$ cat config.mk
export PLATFORM = asap7
export DESIGN_NAME = mem_req_adapter
export DESIGN_NICKNAME = d
export VERILOG_FILES = /design/src/rtl/mem_req_adapter.sv
export SDC_FILE = /design/constraint.sdc
export NUM_CORES = 1
export LEC_CHECK = 0
export ABC_AREA = 0
export BUFFER_PORTS_ARGS = -buffer_cell BUFx2_ASAP7_75t_R
export CAP_MARGIN = 20
export CELL_PAD_IN_SITES_DETAIL_PLACEMENT = 0
export CELL_PAD_IN_SITES_GLOBAL_PLACEMENT = 1
export CORE_MARGIN = 1
export CORE_UTILIZATION = 39
export CORNER = TC
export CTS_CLUSTER_SIZE = 25
export DETAILED_ROUTE_END_ITERATION = 6
export GPL_ROUTABILITY_DRIVEN = 1
export PLACE_DENSITY_LB_ADDON = 0.15
export SKIP_LAST_GASP = 1
export SYNTH_ARGS = -nofsm -noshare
export SYNTH_HDL_FRONTEND = slang
export SYNTH_SLANG_ARGS = --single-unit
$ cat constraint.sdc
# times in ps, capacitances in fF
create_clock -name clk -period 430 [get_ports clk]
set_input_delay 43 -clock clk [delete_from_list [all_inputs] [get_ports clk]]
set_output_delay 43 -clock clk [all_outputs]
set_load 5 [all_outputs]
$ cat src/rtl/mem_req_adapter.sv
// ---------------------------------------------------------------------------
// mem_req_adapter
//   Memory-side stage behind the frame controller. It converts the
//   req/rd_wr/tem_win/row/col/wr_index/write_data request stream into
//   word-addressed Avalon-style read/write transactions. Read data comes back
//   with a one-cycle read_valid pulse, and a write completion gives a
//   one-cycle wr_done pulse. The block counts frames via set_done. It aborts a
//   read that never returns data after TIMEOUT cycles.
//
// Ports
//   clk, rst_n          clock, synchronous active-low reset
//   req, rd_wr          request strobe, 0 = read / 1 = write
//   tem_win             read region select, 0 = template / 1 = window
//   row, col            image coordinates for reads
//   wr_index            result word 0..2 within a set (3 is illegal)
//   write_data          write payload
//   set_count           set index used for result addressing
//   set_done            end-of-frame pulse, increments frame_count
//   busy                high while a transaction is in flight
//   read_data/read_valid returned word and its one-cycle valid pulse
//   wr_done             one-cycle write-complete pulse
//   err                 sticky error (illegal wr_index or read timeout)
//   frame_count         completed frames, wraps
//   mem_*               Avalon-style memory master port
//
// Optional feature
//   `define MEM_REQ_PINGPONG_EN selects the result bank from frame_count[0],
//   adding RESULT_BANK_OFFSET on odd frames. Without the macro, results always
//   go to RESULT_BASE.
// ---------------------------------------------------------------------------
module mem_req_adapter #(
    parameter int                 ADDR_W             = 24,
    parameter int                 ROW_STRIDE         = 128,
    parameter logic [ADDR_W-1:0]  TEMPLATE_BASE      = 24'h000000,
    parameter logic [ADDR_W-1:0]  WINDOW_BASE        = 24'h004000,
    parameter logic [ADDR_W-1:0]  RESULT_BASE        = 24'h008000,
    parameter logic [ADDR_W-1:0]  RESULT_BANK_OFFSET = 24'h001000,
    parameter int                 TIMEOUT            = 255
) (
    input  logic              clk,
    input  logic              rst_n,
    input  logic              req,
    input  logic              rd_wr,
    input  logic              tem_win,
    input  logic [6:0]        row,
    input  logic [6:0]        col,
    input  logic [1:0]        wr_index,
    input  logic [31:0]       write_data,
    input  logic [7:0]        set_count,
    input  logic              set_done,
    output logic              busy,
    output logic [31:0]       read_data,
    output logic              read_valid,
    output logic              wr_done,
    output logic              err,
    output logic [7:0]        frame_count,
    output logic [ADDR_W-1:0] mem_addr,
    output logic              mem_rd,
    output logic              mem_wr,
    output logic [31:0]       mem_wdata,
    input  logic [31:0]       mem_rdata,
    input  logic              mem_rvalid,
    input  logic              mem_waitrequest
);

    typedef enum logic [1:0] {
        IDLE     = 2'd0,
        RD_ISSUE = 2'd1,
        RD_WAIT  = 2'd2,
        WR_ISSUE = 2'd3
    } state_t;

    // The abort fires on the cycle the counter would reach TIMEOUT.
    localparam logic [7:0] TMO_LAST = 8'(TIMEOUT - 1);

    state_t            state_r;
    state_t            state_next_s;
    logic [7:0]        tmo_cnt_r;
    logic [7:0]        tmo_cnt_s;

    logic              rd_accept_s;
    logic              wr_accept_s;
    logic              wr_bad_s;
    logic              rsp_ok_s;
    logic              tmo_abort_s;
    logic              bank_sel_s;
    logic [ADDR_W-1:0] rd_addr_s;
    logic [ADDR_W-1:0] wr_addr_s;

    logic              busy_s;
    logic [31:0]       read_data_s;
    logic              read_valid_s;
    logic              wr_done_s;
    logic              err_s;
    logic [7:0]        frame_count_s;
    logic [ADDR_W-1:0] mem_addr_s;
    logic              mem_rd_s;
    logic              mem_wr_s;
    logic [31:0]       mem_wdata_s;

`ifdef MEM_REQ_PINGPONG_EN
    // The current (pre-increment) frame parity selects the result bank.
    assign bank_sel_s = frame_count[0];
`else
    assign bank_sel_s = 1'b0;
`endif

    // Decode request acceptance, response completion and address arithmetic.
    always_comb begin
        rd_accept_s = (state_r == IDLE) && req && !rd_wr;
        wr_accept_s = (state_r == IDLE) && req && rd_wr && (wr_index != 2'd3);
        wr_bad_s    = (state_r == IDLE) && req && rd_wr && (wr_index == 2'd3);
        // A zero-wait accept can see rvalid in the same cycle.
        rsp_ok_s    = ((state_r == RD_ISSUE) && !mem_waitrequest && mem_rvalid) ||
                      ((state_r == RD_WAIT) && mem_rvalid);
        tmo_abort_s = (state_r == RD_WAIT) && !mem_rvalid && (tmo_cnt_r == TMO_LAST);
        rd_addr_s   = (tem_win ? WINDOW_BASE : TEMPLATE_BASE)
                      + ADDR_W'(row) * ADDR_W'(ROW_STRIDE) + ADDR_W'(col);
        wr_addr_s   = RESULT_BASE + (bank_sel_s ? RESULT_BANK_OFFSET : {ADDR_W{1'b0}})
                      + ADDR_W'(set_count) * ADDR_W'(3) + ADDR_W'(wr_index);
    end

    // State register and read-timeout counter.
    always_ff @(posedge clk) begin
        if (!rst_n) begin
            state_r   <= IDLE;
            tmo_cnt_r <= 8'd0;
        end else begin
            state_r   <= state_next_s;
            tmo_cnt_r <= tmo_cnt_s;
        end
    end

    // Next-state logic.
    always_comb begin
        state_next_s = state_r;
        case (state_r)
            IDLE: begin
                if (rd_accept_s) begin
                    state_next_s = RD_ISSUE;
                end else if (wr_accept_s) begin
                    state_next_s = WR_ISSUE;
                end else begin
                    state_next_s = IDLE;
                end
            end
            RD_ISSUE: begin
                if (mem_waitrequest) begin
                    state_next_s = RD_ISSUE;
                end else if (mem_rvalid) begin
                    state_next_s = IDLE;
                end else begin
                    state_next_s = RD_WAIT;
                end
            end
            RD_WAIT: begin
                if (rsp_ok_s || tmo_abort_s) begin
                    state_next_s = IDLE;
                end else begin
                    state_next_s = RD_WAIT;
                end
            end
            WR_ISSUE: begin
                if (mem_waitrequest) begin
                    state_next_s = WR_ISSUE;
                end else begin
                    state_next_s = IDLE;
                end
            end
            default: state_next_s = IDLE;
        endcase
    end

    // Output logic: next values for every registered output.
    always_comb begin
        busy_s        = (state_next_s != IDLE);
        mem_rd_s      = (state_next_s == RD_ISSUE);
        mem_wr_s      = (state_next_s == WR_ISSUE);
        read_valid_s  = rsp_ok_s || tmo_abort_s;
        wr_done_s     = ((state_r == WR_ISSUE) && !mem_waitrequest) || wr_bad_s;
        err_s         = err || tmo_abort_s || wr_bad_s;
        frame_count_s = frame_count + {7'd0, set_done};
        // The counter only advances on empty RD_WAIT cycles and restarts on exit.
        if ((state_r == RD_WAIT) && !mem_rvalid && !tmo_abort_s) begin
            tmo_cnt_s = tmo_cnt_r + 8'd1;
        end else begin
            tmo_cnt_s = 8'd0;
        end
        if (rsp_ok_s) begin
            read_data_s = mem_rdata;
        end else if (tmo_abort_s) begin
            read_data_s = 32'hDEADBEEF;
        end else begin
            read_data_s = read_data;
        end
        if (rd_accept_s) begin
            mem_addr_s  = rd_addr_s;
            mem_wdata_s = mem_wdata;
        end else if (wr_accept_s) begin
            mem_addr_s  = wr_addr_s;
            mem_wdata_s = write_data;
        end else begin
            mem_addr_s  = mem_addr;
            mem_wdata_s = mem_wdata;
        end
    end

    // Output registers.
    always_ff @(posedge clk) begin
        if (!rst_n) begin
            busy        <= 1'b0;
            read_data   <= 32'd0;
            read_valid  <= 1'b0;
            wr_done     <= 1'b0;
            err         <= 1'b0;
            frame_count <= 8'd0;
            mem_addr    <= {ADDR_W{1'b0}};
            mem_rd      <= 1'b0;
            mem_wr      <= 1'b0;
            mem_wdata   <= 32'd0;
        end else begin
            busy        <= busy_s;
            read_data   <= read_data_s;
            read_valid  <= read_valid_s;
            wr_done     <= wr_done_s;
            err         <= err_s;
            frame_count <= frame_count_s;
            mem_addr    <= mem_addr_s;
            mem_rd      <= mem_rd_s;
            mem_wr      <= mem_wr_s;
            mem_wdata   <= mem_wdata_s;
        end
    end

endmodule

; ---- Word level (Yosys, flattened, before mapping)
; Index checks and enable logic that the tools add are counted.
[op_classes]
addsub = 6
multipliers = 1
eq_ne = 8
n_mux = 12
n_bitwise = 1
n_reduce_logical = 27
[op_table]
columns = cell, n
row1 = 2-to-1 mux 32 bit, 2
row2 = 2-to-1 mux 24 bit, 2
row3 = adder 17 x 2 -> 18 bit, 1
row4 = "adder 16 x 10 -> 17 bit, first input constant", 1
row5 = adder 16 x 7 -> 17 bit, 1
row6 = adder 15 x 14 -> 16 bit, 1
row7 = 2-to-1 mux 15 bit, 1
row8 = logical AND 1 bit, 12
row9 = 2-to-1 mux 2 bit, 6
row10 = "multiplier 8 x 2 -> 10 bit, second input constant", 1
row11 = adder 8 x 1 -> 8 bit, 1
row12 = "adder 8 x 1 -> 8 bit, second input constant", 1
row13 = "equality test 2 bit, second input constant", 4
row14 = "equality test 8 bit, second input constant", 1
row15 = one-hot mux 2 bit (4 select lines), 1
row16 = nonzero test 2 bit, 3
row17 = logical OR 1 bit, 5
row18 = "equality test 2 x 1 -> 1 bit, second input constant", 2
row19 = zero test 1 bit, 4
row20 = AND reduction 2 bit, 2
row21 = zero test 2 bit, 1
row22 = "!= test 2 bit, second input constant", 1
row23 = inverter 1 bit, 1
[totals]
regBits = 112
input_bits = 96
output_inout_bits = 102
elab_cells = 67

; ---- Depth between registers and ports, before layout
; Gate-level depths: netlist of the first run.
[logic_depth]
word_depth = 8
depth_mapped = 10
ltp_nobuf = 10

; ---- Worst setup path after synthesis of the first run
; Ideal clock, no wire load.
[synth_timing]
path_type = input port to flip-flop
start = input set_count[1]
end = register mem_addr[5]
setup_ps = 20.6
arrival_ps = 334.1
t_required_ps = 409.4
setup_slack_ps = 75.3
stages = 10
n_path_buf = 0
cell_sequence = INVx1 -> FAx1 -> AND3x1 -> FAx1 -> INVx1 -> OA21x2 -> AO21x1 -> AO21x1 -> XNOR2x2 -> OAI21x1
[synth_between]
elab_chain_cells = 5
[synth_rtl]
columns = element, line_no
row1 = start: declaration, 49  ; input logic [7:0] set_count,
row2 = multiplier 8 x 2 -> 10 bit, 120  ; + ADDR_W'(set_count) * ADDR_W'(3) + ADDR_W'(wr_index);
row3 = adder 16 x 10 -> 17 bit, 120
row4 = adder 17 x 2 -> 18 bit, 120
row5 = 2-to-1 mux 24 bit, 199  ; end else if (wr_accept_s) begin
row6 = 2-to-1 mux 24 bit, 196  ; if (rd_accept_s) begin
row7 = end signal: assignment, 217  ; mem_addr <= {ADDR_W{1'b0}};
row8 = end signal: assignment, 228  ; mem_addr <= mem_addr_s;
row9 = end: declaration, 57  ; output logic [ADDR_W-1:0] mem_addr,
; No other way between the ends. The select of a mux whose other input is x is not followed.
; A chain may end at the register's enable or synchronous reset.

; ---- Final worst setup path of the first run
[layout_timing]
start = register tmo_cnt_r[1]
end = register read_data[18]
[layout_between]
elab_chain_cells = 3
[layout_rtl]
columns = element, line_no
row1 = start: declaration, 78  ; logic [7:0] tmo_cnt_r;
row2 = start signal: assignment, 130  ; tmo_cnt_r <= tmo_cnt_s;
row3 = equality test 8 bit, 116  ; tmo_abort_s = (state_r == RD_WAIT) && !mem_rvalid && (tmo_cnt_r == TMO_LAST);
row4 = logical AND 1 bit, 116
row5 = nonzero test 2 bit (no source line), -
row6 = end signal: assignment, 223  ; read_data <= read_data_s;
row7 = end: declaration, 52  ; output logic [31:0] read_data,
; No other way between the ends.

==> run_summary.xml, run 1 <==
<?xml version="1.0" encoding="UTF-8"?>
<metrics>
  <group name="yosys">
    <metric name="netlist_top_cells_area" unit="">DFFHQNx1_ASAP7_75t_R, OA211x2_ASAP7_75t_R, INVx1_ASAP7_75t_R, AO21x1_ASAP7_75t_R, NAND2x1_ASAP7_75t_R</metric>
    <metric name="synthMostInstantiatedCell" unit="">INVx1_ASAP7_75t_R</metric>
    <metric name="synthesis.area_per_instance" unit="um2">0.124</metric>
    <metric name="ys_ff_latch" unit="">104</metric>
    <metric name="synthesis.instances" unit="">583</metric>
    <metric name="synth_warnings" unit="">1</metric>
    <metric name="syn_area" unit="um2">72.2</metric>
    <metric name="synthTopCellsByCount" unit="">INVx1_ASAP7_75t_R, DFFHQNx1_ASAP7_75t_R, OA211x2_ASAP7_75t_R</metric>
    <metric name="synth_largest_type_area_fraction" unit="%">42.0</metric>
    <metric name="synth_async_sr_flop_share" unit="%">0</metric>
    <metric name="synth_largest_area_cell" unit="">DFFHQNx1_ASAP7_75t_R</metric>
    <metric name="ys_types" unit="">32</metric>
    <metric name="ys.flop_type" unit="">DFFHQNx1_ASAP7_75t_R</metric>
    <metric name="portion_of_the_post_synthesis_area_used_by_sequential_elements" unit="%">42.0</metric>
  </group>
  <group name="clock_network">
    <metric name="cts_inserted_buffers" unit="">9</metric>
    <metric name="post-cts-setup-buffer-count" unit="">0</metric>
    <metric name="clk_path_buf_depth" unit="">2</metric>
    <metric name="clkTransAtPathRegs" unit="ps">30</metric>
    <metric name="clock-sinks" unit="">104</metric>
    <metric name="tritoncts" unit="">done</metric>
    <metric name="hold_buffer_count_at_cts" unit="">10</metric>
    <metric name="clk_latency" unit="ps">69</metric>
    <metric name="number_of_gates_given_a_new_drive_strength_after_cts" unit="">0</metric>
    <metric name="htree_num_levels" unit="">3</metric>
    <metric name="cts.root.buffer_cell" unit="">BUFx4_ASAP7_75t_R</metric>
  </group>
  <group name="placed_design">
    <metric name="dpl_worst_slack" unit="ps">26.6</metric>
    <metric name="dp_hpwl" unit="um">1280</metric>
    <metric name="place.port_buffers" unit="">189</metric>
    <metric name="gp_routability_congestion" unit="">0.551</metric>
  </group>
  <group name="critical_path">
    <metric name="timing.critical_path.fanout_max" unit="">34</metric>
    <metric name="cpMostUsedCell" unit="">OR4x1_ASAP7_75t_R</metric>
    <metric name="setup.worst_path.end_class" unit="">flip-flop</metric>
    <metric name="timing.critical_path.slowest_cell_delay" unit="ps">70</metric>
    <metric name="crit_path_top_delay_cell" unit="">DFFHQNx1_ASAP7_75t_R</metric>
    <metric name="setup.worst_path.class" unit="">flip-flop to flip-flop</metric>
    <metric name="worstPathRequired" unit="ps">485</metric>
    <metric name="start_kind" unit="">flip-flop</metric>
    <metric name="critical_path.cell_chain" unit="">OR4x1 &gt; OR4x1 &gt; OR5x1 &gt; AND2x4 &gt; NAND2x1 &gt; OA211x2</metric>
    <metric name="critical_path_arrival" unit="ps">414</metric>
  </group>
  <group name="sta">
    <metric name="timing.fmax" unit="MHz">2790</metric>
    <metric name="rsz0062_at_grt" unit="">false</metric>
    <metric name="timing.final.crit_share" unit="%">83.4</metric>
    <metric name="hold_viol" unit="">0</metric>
    <metric name="layout_min_cycle_time" unit="ps">359</metric>
    <metric name="skew" unit="ps">7.17</metric>
    <metric name="final-setup-viol-count" unit="">0</metric>
    <metric name="timing.max_slew.rel_slack" unit="%">52.8</metric>
    <metric name="worstMarginPinSlew" unit="ps">151</metric>
    <metric name="final_max_slew_viol_count" unit="">0</metric>
    <metric name="setup-tns-final" unit="ps">0</metric>
    <metric name="least_setup_slack_across_all_paths_after_layout" unit="ps">71.5</metric>
  </group>
  <group name="power">
    <metric name="switching_power" unit="W">0.000222</metric>
    <metric name="power_density" unit="mW/mm2">7780</metric>
    <metric name="power.share.combinational" unit="%">28.8</metric>
    <metric name="power.clock.fraction" unit="%">25.0</metric>
    <metric name="power.static_leakage" unit="nW">84.1</metric>
    <metric name="power_switching_share" unit="%">31.1</metric>
    <metric name="vdd_drop_max" unit="uV">2820</metric>
    <metric name="power_frac_seq" unit="%">46.2</metric>
    <metric name="power_report.internal_total" unit="W">0.000492</metric>
  </group>
  <group name="detailed_routing">
    <metric name="drt-initial-drc-count" unit="">141</metric>
    <metric name="wl" unit="um">1700</metric>
    <metric name="vias" unit="">5776</metric>
    <metric name="avgRoutedWirePerCell" unit="um">1.89</metric>
    <metric name="drtAntennaViolNets" unit="">0</metric>
    <metric name="drc" unit="">0</metric>
    <metric name="drt-vias-per-instance" unit="">6.40</metric>
    <metric name="detailedRoute.firstPassIterationCount" unit="">3</metric>
  </group>
  <group name="global_route">
    <metric name="grt_start_max_net_pins" unit="">52</metric>
    <metric name="grt_pass1_vias" unit="">5385</metric>
    <metric name="grt_pass1_wl" unit="um">2660</metric>
    <metric name="global_route.overflow_total" unit="">0</metric>
    <metric name="grt_use_total" unit="%">8.40</metric>
  </group>
  <group name="outcome">
    <metric name="run_status" unit="">finished clean</metric>
  </group>
  <group name="floorplanning">
    <metric name="die_x" unit="um">15.6</metric>
    <metric name="start_util" unit="%">39.4</metric>
    <metric name="design.portCount" unit="">198</metric>
    <metric name="placement_rows" unit="">50</metric>
    <metric name="die-height" unit="um">15.6</metric>
    <metric name="die_area" unit="um2">243</metric>
    <metric name="core" unit="um2">183</metric>
  </group>
  <group name="cells_and_area">
    <metric name="multi_input_area" unit="um2">33.3</metric>
    <metric name="regArea" unit="um2">30.3</metric>
    <metric name="syn_to_final_growth" unit="%">27.2</metric>
    <metric name="num_antenna_cells" unit="">0</metric>
    <metric name="nets" unit="">895</metric>
    <metric name="fillers" unit="">1008</metric>
    <metric name="share_of_final_layout_standard_cells_stronger_than_drive_strength_1" unit="%">49.1</metric>
  </group>
  <group name="min_path">
    <metric name="hold_path.class" unit="">primary input to flip-flop</metric>
  </group>
  <group name="run">
    <metric name="max_cap_violations" unit="">0</metric>
  </group>
</metrics>
-- worst paths after layout --
check / from / end / slack (ps) / cells past startpoint
max: tmo_cnt_r[1] / read_data[18] / 71 / 6
min: write_data[20] / mem_wdata[20] / 5 / 2
max reg2reg: tmo_cnt_r[1] / read_data[18] / 71 / 6
min reg2reg: tmo_cnt_r[6] / tmo_cnt_r[6] / 69 / 2
-- power by group through the flow --
stage	registers (W)	clock network (W)	logic (W)
2_1_floorplan	0.000341	0	0.000154
3_3_place_gp	0.000343	0	0.000199
3_5_place_dp	0.000343	0	0.000199
4_1_cts	0.000330	0.000182	0.000202
5_1_grt	0.000331	0.000190	0.000216
6_report	0.000330	0.000178	0.000206
-- cells in the final DEF, fill, tap and decap left out, types with 4 or more instances in the layout --
master                  n
BUFx2_ASAP7_75t_R     233
INVx1_ASAP7_75t_R     114
DFFHQNx1_ASAP7_75t_R  104
OA211x2_ASAP7_75t_R    61
AO21x1_ASAP7_75t_R     51
NAND2x1_ASAP7_75t_R    45
AND3x1_ASAP7_75t_R     40
AND2x2_ASAP7_75t_R     26
OA21x2_ASAP7_75t_R     20
XNOR2x2_ASAP7_75t_R    12
BUFx4_ASAP7_75t_R       9
BUFx3_ASAP7_75t_R       9
OR3x1_ASAP7_75t_R       8
OR2x2_ASAP7_75t_R       8
AO22x1_ASAP7_75t_R      8
TIELOx1_ASAP7_75t_R     8
OAI21x1_ASAP7_75t_R     6
AO221x1_ASAP7_75t_R     5
AO32x1_ASAP7_75t_R      5
XOR2x2_ASAP7_75t_R      4
-- metal layers --
layer / share of wire (%) / wire length (um) / GRT usage [%]
M7: 0 / 0 / 0
M4: 10 / 177 / 3.45
M3: 44 / 754 / 15.7
M5: 5.2 / 88 / 3.06
M6: 0 / 0 / 0
M2: 40 / 683 / 19.1
-- cell type report --
type | count | share of cell area [%]
sequential | 104 | 33.0
timing repair buffer | 241 | 19.3
tap | 100 | 3.18
inverter | 114 | 5.43
clock buffer | 12 | 1.78
tie | 8 | 0.381
clock inverter | 4 | 0.651
multi-input combinational | 319 | 36.3
-- sequential cells by signal, summed over array words and instances, names as in the netlist, 2 cells and up --
signal       count
read_data       32
state_r          2
mem_wdata       32
mem_addr        16
tmo_cnt_r        8
frame_count      8
-- stage by stage --
step	cell area [um2]	hold slack, ps	total power, W	util (%)	std cells
after floorplan	72.5	47.7	0.000496	-	590
after global placement	86.5	67.8	0.000542	47.3	843
after detailed placement	86.5	69.0	0.000543	47.3	843
after CTS	89.4	0.0167	0.000714	48.9	869
after global routing	91.8	0.0395	0.000737	50.2	902
final	91.8	4.70	0.000714	50.2	902
-- worst max-delay path, delay by kind of cell, from the launching register on --
kind / cells / cell delay, ps
flip-flops: 1 / 70
AO/OA/AOI/OAI: 1 / 30
AND/OR/NAND/NOR: 5 / 220
-- kinds of logic (layout without fill, tap and decap cells) --
logic type | after synthesis | in the layout | share of synthesized area [%]
fa+ha+maj | 2 | 2 | 0.566
xor+xnor | 16 | 16 | 3.56
other cells | 1 | 8 | 0.0606
buf+inv | 159 | 371 | 11.8
simple gates | 137 | 137 | 16.9
flops | 104 | 104 | 42.0
compound gates | 164 | 164 | 25.2
(Power assumes the default switching activity.)
==> run 2, diff against run 1 <==
- ABC_AREA: 0 -> 1
- clock period: 430 -> 372 ps (I/O delays scaled with it)
==> run 2 against run 1 <==
Non-clock buffer count is 45 higher; synthesized cell count is 0.51% lower; critical path depth unchanged; count of clock-buffer cells in the layout is 1 lower; utilization is 3.1 points higher; critical path type unchanged; register-to-register slack worse by 19 ps; critical endpoint is now tmo_cnt_r[1]; largest cell class unchanged; final area grew 3.6%.
==> run_summary.xml, run 2 <==
<?xml version="1.0" encoding="UTF-8"?>
<metrics>
  <group name="floorplanning">
    <metric name="die_area" unit="um2">242</metric>
    <metric name="start_util" unit="%">40.1</metric>
    <metric name="die-height" unit="um">15.5</metric>
    <metric name="die_x" unit="um">15.5</metric>
    <metric name="design.portCount" unit="">198</metric>
    <metric name="core" unit="um2">179</metric>
    <metric name="placement_rows" unit="">49</metric>
  </group>
  <group name="critical_path">
    <metric name="cp_num_buf_inv" unit="">0</metric>
    <metric name="reg2reg_from" unit="">state_r[0]</metric>
    <metric name="r2r_setup_slack" unit="ps">52</metric>
    <metric name="critical_path.cell_chain" unit="">XOR2x1 &gt; NAND2x1 &gt; AO21x1 &gt; OAI21x1 &gt; OR3x1 &gt; AOI21x1</metric>
    <metric name="worstPathRequired" unit="ps">424</metric>
    <metric name="reg2reg_depth" unit="">6</metric>
    <metric name="critical_path_arrival" unit="ps">372</metric>
    <metric name="setup.worst_path.class" unit="">flip-flop to flip-flop</metric>
    <metric name="crit_path_top_delay_cell" unit="">DFFHQNx1_ASAP7_75t_R</metric>
    <metric name="path_delay_family" unit="">compound AO/OA/AOI/OAI gates</metric>
    <metric name="timing.critical_path.slowest_cell_delay" unit="ps">79</metric>
    <metric name="worstReg2RegEnd" unit="">tmo_cnt_r[1]</metric>
    <metric name="setup.worst_path.end_class" unit="">flip-flop</metric>
    <metric name="timing.critical_path.fanout_max" unit="">9</metric>
    <metric name="start_kind" unit="">flip-flop</metric>
  </group>
  <group name="power">
    <metric name="power_frac_seq" unit="%">44.8</metric>
    <metric name="power.static_leakage" unit="nW">87.4</metric>
    <metric name="power_report.internal_total" unit="W">0.000577</metric>
    <metric name="power.clock.fraction" unit="%">23.9</metric>
    <metric name="switching_power" unit="W">0.000282</metric>
    <metric name="power_density" unit="mW/mm2">9020</metric>
    <metric name="power.share.combinational" unit="%">31.3</metric>
    <metric name="power_switching_share" unit="%">32.8</metric>
    <metric name="vdd_drop_max" unit="uV">2480</metric>
  </group>
  <group name="global_route">
    <metric name="grt_start_max_net_pins" unit="">60</metric>
    <metric name="grt_use_total" unit="%">8.12</metric>
    <metric name="grt_pass1_vias" unit="">5315</metric>
    <metric name="global_route.overflow_total" unit="">0</metric>
    <metric name="grt_pass1_wl" unit="um">2540</metric>
  </group>
  <group name="detailed_routing">
    <metric name="avgRoutedWirePerCell" unit="um">1.75</metric>
    <metric name="drtAntennaViolNets" unit="">0</metric>
    <metric name="detailedRoute.firstPassIterationCount" unit="">4</metric>
    <metric name="detailed_routed_wire_length_on_m3" unit="um">727</metric>
    <metric name="wl" unit="um">1660</metric>
    <metric name="drt-initial-drc-count" unit="">31</metric>
    <metric name="drc" unit="">0</metric>
    <metric name="wl_m4" unit="um">140</metric>
    <metric name="wl_m2" unit="um">691</metric>
    <metric name="vias" unit="">5637</metric>
    <metric name="drt-vias-per-instance" unit="">5.93</metric>
  </group>
  <group name="yosys">
    <metric name="synth_async_sr_flop_share" unit="%">0</metric>
    <metric name="synth_warnings" unit="">1</metric>
    <metric name="portion_of_the_post_synthesis_area_used_by_sequential_elements" unit="%">42.4</metric>
    <metric name="synthTopCellsByCount" unit="">INVx1_ASAP7_75t_R, OA21x2_ASAP7_75t_R, DFFHQNx1_ASAP7_75t_R</metric>
    <metric name="ys_types" unit="">30</metric>
    <metric name="synth_largest_type_area_fraction" unit="%">42.4</metric>
    <metric name="ys_ff_latch" unit="">104</metric>
    <metric name="synthesis.area_per_instance" unit="um2">0.123</metric>
    <metric name="synthMostInstantiatedCell" unit="">INVx1_ASAP7_75t_R</metric>
    <metric name="ys.flop_type" unit="">DFFHQNx1_ASAP7_75t_R</metric>
    <metric name="synth_largest_area_cell" unit="">DFFHQNx1_ASAP7_75t_R</metric>
    <metric name="synthesis.instances" unit="">580</metric>
    <metric name="netlist_top_cells_area" unit="">DFFHQNx1_ASAP7_75t_R, OA21x2_ASAP7_75t_R, INVx1_ASAP7_75t_R, BUFx2_ASAP7_75t_R, AO22x1_ASAP7_75t_R</metric>
    <metric name="syn_area" unit="um2">71.6</metric>
  </group>
  <group name="sta">
    <metric name="timing.fmax" unit="MHz">3130</metric>
    <metric name="final-setup-viol-count" unit="">0</metric>
    <metric name="setup-tns-final" unit="ps">0</metric>
    <metric name="timing.max_slew.rel_slack" unit="%">57.1</metric>
    <metric name="rsz0062_at_grt" unit="">false</metric>
    <metric name="worstMarginPinSlew" unit="ps">137</metric>
    <metric name="final_max_slew_viol_count" unit="">0</metric>
    <metric name="skew" unit="ps">5.32</metric>
    <metric name="timing.final.crit_share" unit="%">86.0</metric>
    <metric name="layout_min_cycle_time" unit="ps">320</metric>
    <metric name="hold_viol" unit="">0</metric>
  </group>
  <group name="placed_design">
    <metric name="placed_cells_incl_taps" unit="">845</metric>
    <metric name="place.port_buffers" unit="">189</metric>
    <metric name="dp_hpwl" unit="um">1230</metric>
    <metric name="gp_routability_congestion" unit="">0.534</metric>
  </group>
  <group name="clock_network">
    <metric name="clock-sinks" unit="">104</metric>
    <metric name="tritoncts" unit="">done</metric>
    <metric name="htree_num_levels" unit="">3</metric>
    <metric name="clk_path_buf_depth" unit="">2</metric>
    <metric name="clk_latency" unit="ps">68</metric>
    <metric name="cts.root.buffer_cell" unit="">BUFx4_ASAP7_75t_R</metric>
    <metric name="hold_buffer_count_at_cts" unit="">56</metric>
    <metric name="cts_inserted_buffers" unit="">9</metric>
    <metric name="clkTransAtPathRegs" unit="ps">31</metric>
    <metric name="number_of_gates_given_a_new_drive_strength_after_cts" unit="">0</metric>
    <metric name="post-cts-setup-buffer-count" unit="">0</metric>
  </group>
  <group name="cells_and_area">
    <metric name="fillers" unit="">1001</metric>
    <metric name="share_of_final_layout_standard_cells_stronger_than_drive_strength_1" unit="%">55.4</metric>
    <metric name="syn_to_final_growth" unit="%">32.9</metric>
    <metric name="num_antenna_cells" unit="">0</metric>
    <metric name="post_layout_nonfiller_instances" unit="">950</metric>
    <metric name="nets" unit="">945</metric>
    <metric name="multi_input_area" unit="um2">32.6</metric>
    <metric name="mostFrequentLayoutCells" unit="">BUFx2_ASAP7_75t_R, INVx1_ASAP7_75t_R, OA21x2_ASAP7_75t_R, DFFHQNx1_ASAP7_75t_R, AND2x2_ASAP7_75t_R</metric>
    <metric name="regArea" unit="um2">30.3</metric>
    <metric name="final_common_cell" unit="">BUFx2_ASAP7_75t_R</metric>
    <metric name="largest_registers" unit="">mem_wdata (32), read_data (32), mem_addr (16)</metric>
  </group>
  <group name="min_path">
    <metric name="hold_path.class" unit="">primary input to flip-flop</metric>
    <metric name="holdPathStages" unit="">3</metric>
    <metric name="worstHoldEndpoint" unit="">mem_addr[10]</metric>
    <metric name="hp-start" unit="">row[3]</metric>
  </group>
  <group name="run">
    <metric name="max_cap_violations" unit="">0</metric>
  </group>
  <group name="outcome">
    <metric name="run_status" unit="">finished clean</metric>
  </group>
</metrics>
run 2: cell types whose count changed after synthesis, sizes merged, moves of 8 or more:
cell | before | now
AOI21 | 1 | 19
AO22 | 8 | 18
AO21 | 51 | 7
OA21 | 20 | 125
NOR2 | 2 | 24
AND3 | 42 | 12
OA211 | 61 | 0
XNOR2 | 12 | 3
NAND2 | 45 | 26
BUF | 45 | 37
INV | 114 | 130
run 2: how the worst max path moves through the flow:
stage / slack [ps] / to / depth (start not counted) / start
after CTS: 51 / tmo_cnt_r[1] / 6 / state_r[0]
after detailed placement: 20 / mem_addr[5] / 11 / set_count[1]
after global placement: 23 / mem_addr[5] / 11 / set_count[1]
after global routing: 41 / tmo_cnt_r[1] / 6 / state_r[0]
final: 52 / tmo_cnt_r[1] / 6 / state_r[0]
after floorplan: 61 / mem_addr[5] / 10 / wr_index[1]
run 2: per-stage QoR:
| step | setup slack, ps | area (um2) | power, W | utilization, % | hold slack [ps] |
|---|---|---|---|---|---|
| floorplan | 61.0 | 71.9 | 0.000593 | - | 46.2 |
| global placement | 22.5 | 86.5 | 0.000652 | 48.4 | 64.6 |
| detailed placement | 20.0 | 86.5 | 0.000653 | 48.4 | 64.7 |
| CTS | 51.0 | 92.7 | 0.000859 | 51.9 | 0.000361 |
| global route | 41.4 | 95.1 | 0.000886 | 53.3 | -0.671 |
| finish | 52.1 | 95.1 | 0.000859 | 53.3 | 4.08 |
run 2: metal layers:
metal	track usage, %	vias up	share of wire [%]
M6	0	0	0
M3	14.8	295	44
M4	2.86	107	8.4
M5	3.56	0	6.1
M1	-	2340	-
M7	0	-	0
M2	18.8	2895	42
run 2: power by group through the flow:
stage | clock (W) | combinational, W | sequential, W
6_report | 0.000205 | 0.000269 | 0.000384
5_1_grt | 0.000219 | 0.000281 | 0.000386
4_1_cts | 0.000210 | 0.000265 | 0.000385
3_5_place_dp | 0 | 0.000253 | 0.000400
3_3_place_gp | 0 | 0.000252 | 0.000400
2_1_floorplan | 0 | 0.000194 | 0.000399
run 2: layout make-up:
| cell class | count | area share [%] |
|---|---|---|
| clock buffers | 11 | 1.55 |
| clock inverters | 5 | 0.736 |
| inverters | 130 | 6.02 |
| multi-input cells | 308 | 34.3 |
| flip-flops and latches | 104 | 31.9 |
| well taps | 98 | 3.00 |
| tie cells | 8 | 0.368 |
| repair buffers | 286 | 22.2 |
run 2: kinds of logic after synthesis:
logic type	after synthesis	share of synthesized area, %
compound gates	189	28.6
xor+xnor	11	2.48
flops	104	42.4
simple gates	106	13.9
fa+ha+maj	2	0.570
other cells	1	0.0611
buf+inv	167	12.0
run 2: tightest hold or removal path, cell delays in order:
cell and delay (ps):
BUFx2_ASAP7_75t_R 15, AO22x1_ASAP7_75t_R 20, AND2x2_ASAP7_75t_R 18
==> run 3, diff against run 2 <==
- PLACE_DENSITY: not set -> 0.84
- PLACE_DENSITY_LB_ADDON: 0.15 -> not set
==> run 3 against run 2 <==
Cell count down 3.4%; largest power group unchanged; wire length down 1.4%; via count down 1.4%; first-iteration DRC count rose by 120%; largest cell class unchanged; sequential power about the same; critical path depth unchanged; non-clock buffer count is 32 lower; clock power down 2%.
==> run_summary.xml, run 3 (synthesis gave the netlist of run 2 again) <==
<?xml version="1.0" encoding="UTF-8"?>
<metrics>
  <group name="clock_network">
    <metric name="clk_latency" unit="ps">69</metric>
    <metric name="clock-sinks" unit="">104</metric>
    <metric name="cts_inserted_buffers" unit="">9</metric>
    <metric name="clkTransAtPathRegs" unit="ps">34</metric>
    <metric name="post-cts-setup-buffer-count" unit="">0</metric>
    <metric name="tritoncts" unit="">done</metric>
    <metric name="hold_buffer_count_at_cts" unit="">41</metric>
    <metric name="clk_path_buf_depth" unit="">2</metric>
    <metric name="number_of_gates_given_a_new_drive_strength_after_cts" unit="">0</metric>
    <metric name="cts.root.buffer_cell" unit="">BUFx4_ASAP7_75t_R</metric>
    <metric name="htree_num_levels" unit="">3</metric>
  </group>
  <group name="sta">
    <metric name="worstMarginPinSlew" unit="ps">148</metric>
    <metric name="setup-tns-final" unit="ps">0</metric>
    <metric name="final-setup-viol-count" unit="">0</metric>
    <metric name="final_max_slew_viol_count" unit="">0</metric>
    <metric name="rsz0062_at_grt" unit="">false</metric>
    <metric name="timing.max_slew.rel_slack" unit="%">53.6</metric>
    <metric name="timing.final.crit_share" unit="%">84.9</metric>
    <metric name="hold_ws" unit="ps">2.41</metric>
    <metric name="skew" unit="ps">6.53</metric>
    <metric name="timing.fmax" unit="MHz">3170</metric>
    <metric name="hold_viol" unit="">0</metric>
    <metric name="layout_min_cycle_time" unit="ps">316</metric>
  </group>
  <group name="critical_path">
    <metric name="setup.worst_path.end_class" unit="">flip-flop</metric>
    <metric name="r2r_setup_slack" unit="ps">56</metric>
    <metric name="worstPathRequired" unit="ps">426</metric>
    <metric name="start_kind" unit="">flip-flop</metric>
    <metric name="critical_path_arrival" unit="ps">370</metric>
    <metric name="timing.critical_path.slowest_cell_delay" unit="ps">79</metric>
    <metric name="setup.worst_path.class" unit="">flip-flop to flip-flop</metric>
    <metric name="crit_path_top_delay_cell" unit="">DFFHQNx1_ASAP7_75t_R</metric>
    <metric name="critical_path.cell_chain" unit="">XOR2x1 &gt; NAND2x1 &gt; AO21x1 &gt; OAI21x1 &gt; OR3x1 &gt; AOI21x1</metric>
    <metric name="timing.critical_path.fanout_max" unit="">10</metric>
  </group>
  <group name="floorplanning">
    <metric name="die_x" unit="um">15.5</metric>
    <metric name="placement_rows" unit="">49</metric>
    <metric name="core" unit="um2">179</metric>
    <metric name="design.portCount" unit="">198</metric>
    <metric name="start_util" unit="%">40.1</metric>
    <metric name="die-height" unit="um">15.5</metric>
    <metric name="die_area" unit="um2">242</metric>
  </group>
  <group name="run">
    <metric name="max_cap_violations" unit="">0</metric>
  </group>
  <group name="global_route">
    <metric name="grt_start_max_net_pins" unit="">52</metric>
    <metric name="global_route.overflow_total" unit="">0</metric>
    <metric name="grt_pass1_vias" unit="">5344</metric>
    <metric name="grt_pass1_wl" unit="um">2580</metric>
    <metric name="grt_use_total" unit="%">8.16</metric>
  </group>
  <group name="power">
    <metric name="total_power" unit="W">0.000847</metric>
    <metric name="vdd_drop_max" unit="uV">2420</metric>
    <metric name="power_density" unit="mW/mm2">9140</metric>
    <metric name="power.static_leakage" unit="nW">84.9</metric>
  </group>
  <group name="detailed_routing">
    <metric name="avgRoutedWirePerCell" unit="um">1.78</metric>
    <metric name="drt-initial-drc-count" unit="">69</metric>
    <metric name="drc" unit="">0</metric>
    <metric name="drt-vias-per-instance" unit="">6.05</metric>
    <metric name="drtAntennaViolNets" unit="">0</metric>
    <metric name="detailedRoute.firstPassIterationCount" unit="">2</metric>
    <metric name="vias" unit="">5556</metric>
    <metric name="wl" unit="um">1640</metric>
  </group>
  <group name="placed_design">
    <metric name="gp_routability_congestion" unit="">0.554</metric>
    <metric name="dp_hpwl" unit="um">1240</metric>
    <metric name="place.port_buffers" unit="">189</metric>
  </group>
  <group name="outcome">
    <metric name="run_status" unit="">finished clean</metric>
  </group>
  <group name="cells_and_area">
    <metric name="syn_to_final_growth" unit="%">29.5</metric>
    <metric name="share_of_final_layout_standard_cells_stronger_than_drive_strength_1" unit="%">53.7</metric>
    <metric name="largest_registers" unit="">mem_wdata (32), read_data (32), mem_addr (16)</metric>
    <metric name="num_antenna_cells" unit="">0</metric>
    <metric name="final_common_cell" unit="">BUFx2_ASAP7_75t_R</metric>
    <metric name="fillers" unit="">954</metric>
    <metric name="multi_input_area" unit="um2">32.6</metric>
    <metric name="regArea" unit="um2">30.3</metric>
    <metric name="nets" unit="">913</metric>
    <metric name="mostFrequentLayoutCells" unit="">BUFx2_ASAP7_75t_R, INVx1_ASAP7_75t_R, OA21x2_ASAP7_75t_R, DFFHQNx1_ASAP7_75t_R, AND2x2_ASAP7_75t_R</metric>
  </group>
  <group name="min_path">
    <metric name="hold_path.class" unit="">primary input to flip-flop</metric>
  </group>
</metrics>
[run 3: report_power, final]
part | switching, W | internal [W]
clock | 0.000116 | 0.0000848
sequential | 0.00000947 | 0.000375
combinational | 0.000150 | 0.000112
[run 3: final timing paths]
check                       end          start  cells past startpoint
setup / recovery   tmo_cnt_r[1]     state_r[0]                      6
hold / removal    read_data[14]  mem_rdata[14]                      3
setup reg to reg   tmo_cnt_r[1]     state_r[0]                      6
hold reg to reg   read_data[26]  read_data[26]                      2
[run 3: metrics by stage]
stage | worst slack, ps | std cells | util, % | instance area, um2
after detailed placement | 16.1 | 844 | 48.3 | 86.3
after global routing | 37.5 | 918 | 51.9 | 92.7
final | 56.2 | 918 | 51.9 | 92.7
after global placement | 18.8 | 844 | 48.3 | 86.3
after floorplan | 61.0 | 587 | - | 71.9
after CTS | 51.9 | 901 | 51.2 | 91.5
[run 3: cell type report]
| cell class | count | share of cell area (%) |
|---|---|---|
| clock inverters | 4 | 0.660 |
| tie cells | 8 | 0.377 |
| repair buffers | 254 | 20.1 |
| well taps | 98 | 3.08 |
| flip-flops and latches | 104 | 32.7 |
| inverters | 130 | 6.18 |
| multi-input cells | 308 | 35.2 |
| clock buffers | 12 | 1.67 |
[run 3: layer usage]
layer | vias up | GRT usage, % | wire length [um]
M4 | 110 | 2.70 | 168
M2 | 2839 | 18.7 | 638
M3 | 332 | 14.6 | 718
M6 | 0 | 0 | 0
M1 | 2275 | - | -
M5 | 0 | 4.28 | 113
M7 | - | 0 | 0
[run 3: critical path: cells and delay by family (launching register included)]
family	cells	cell delay, ps
compound gates	3	101
simple gates	2	84
flops	1	79
xor+xnor	1	38
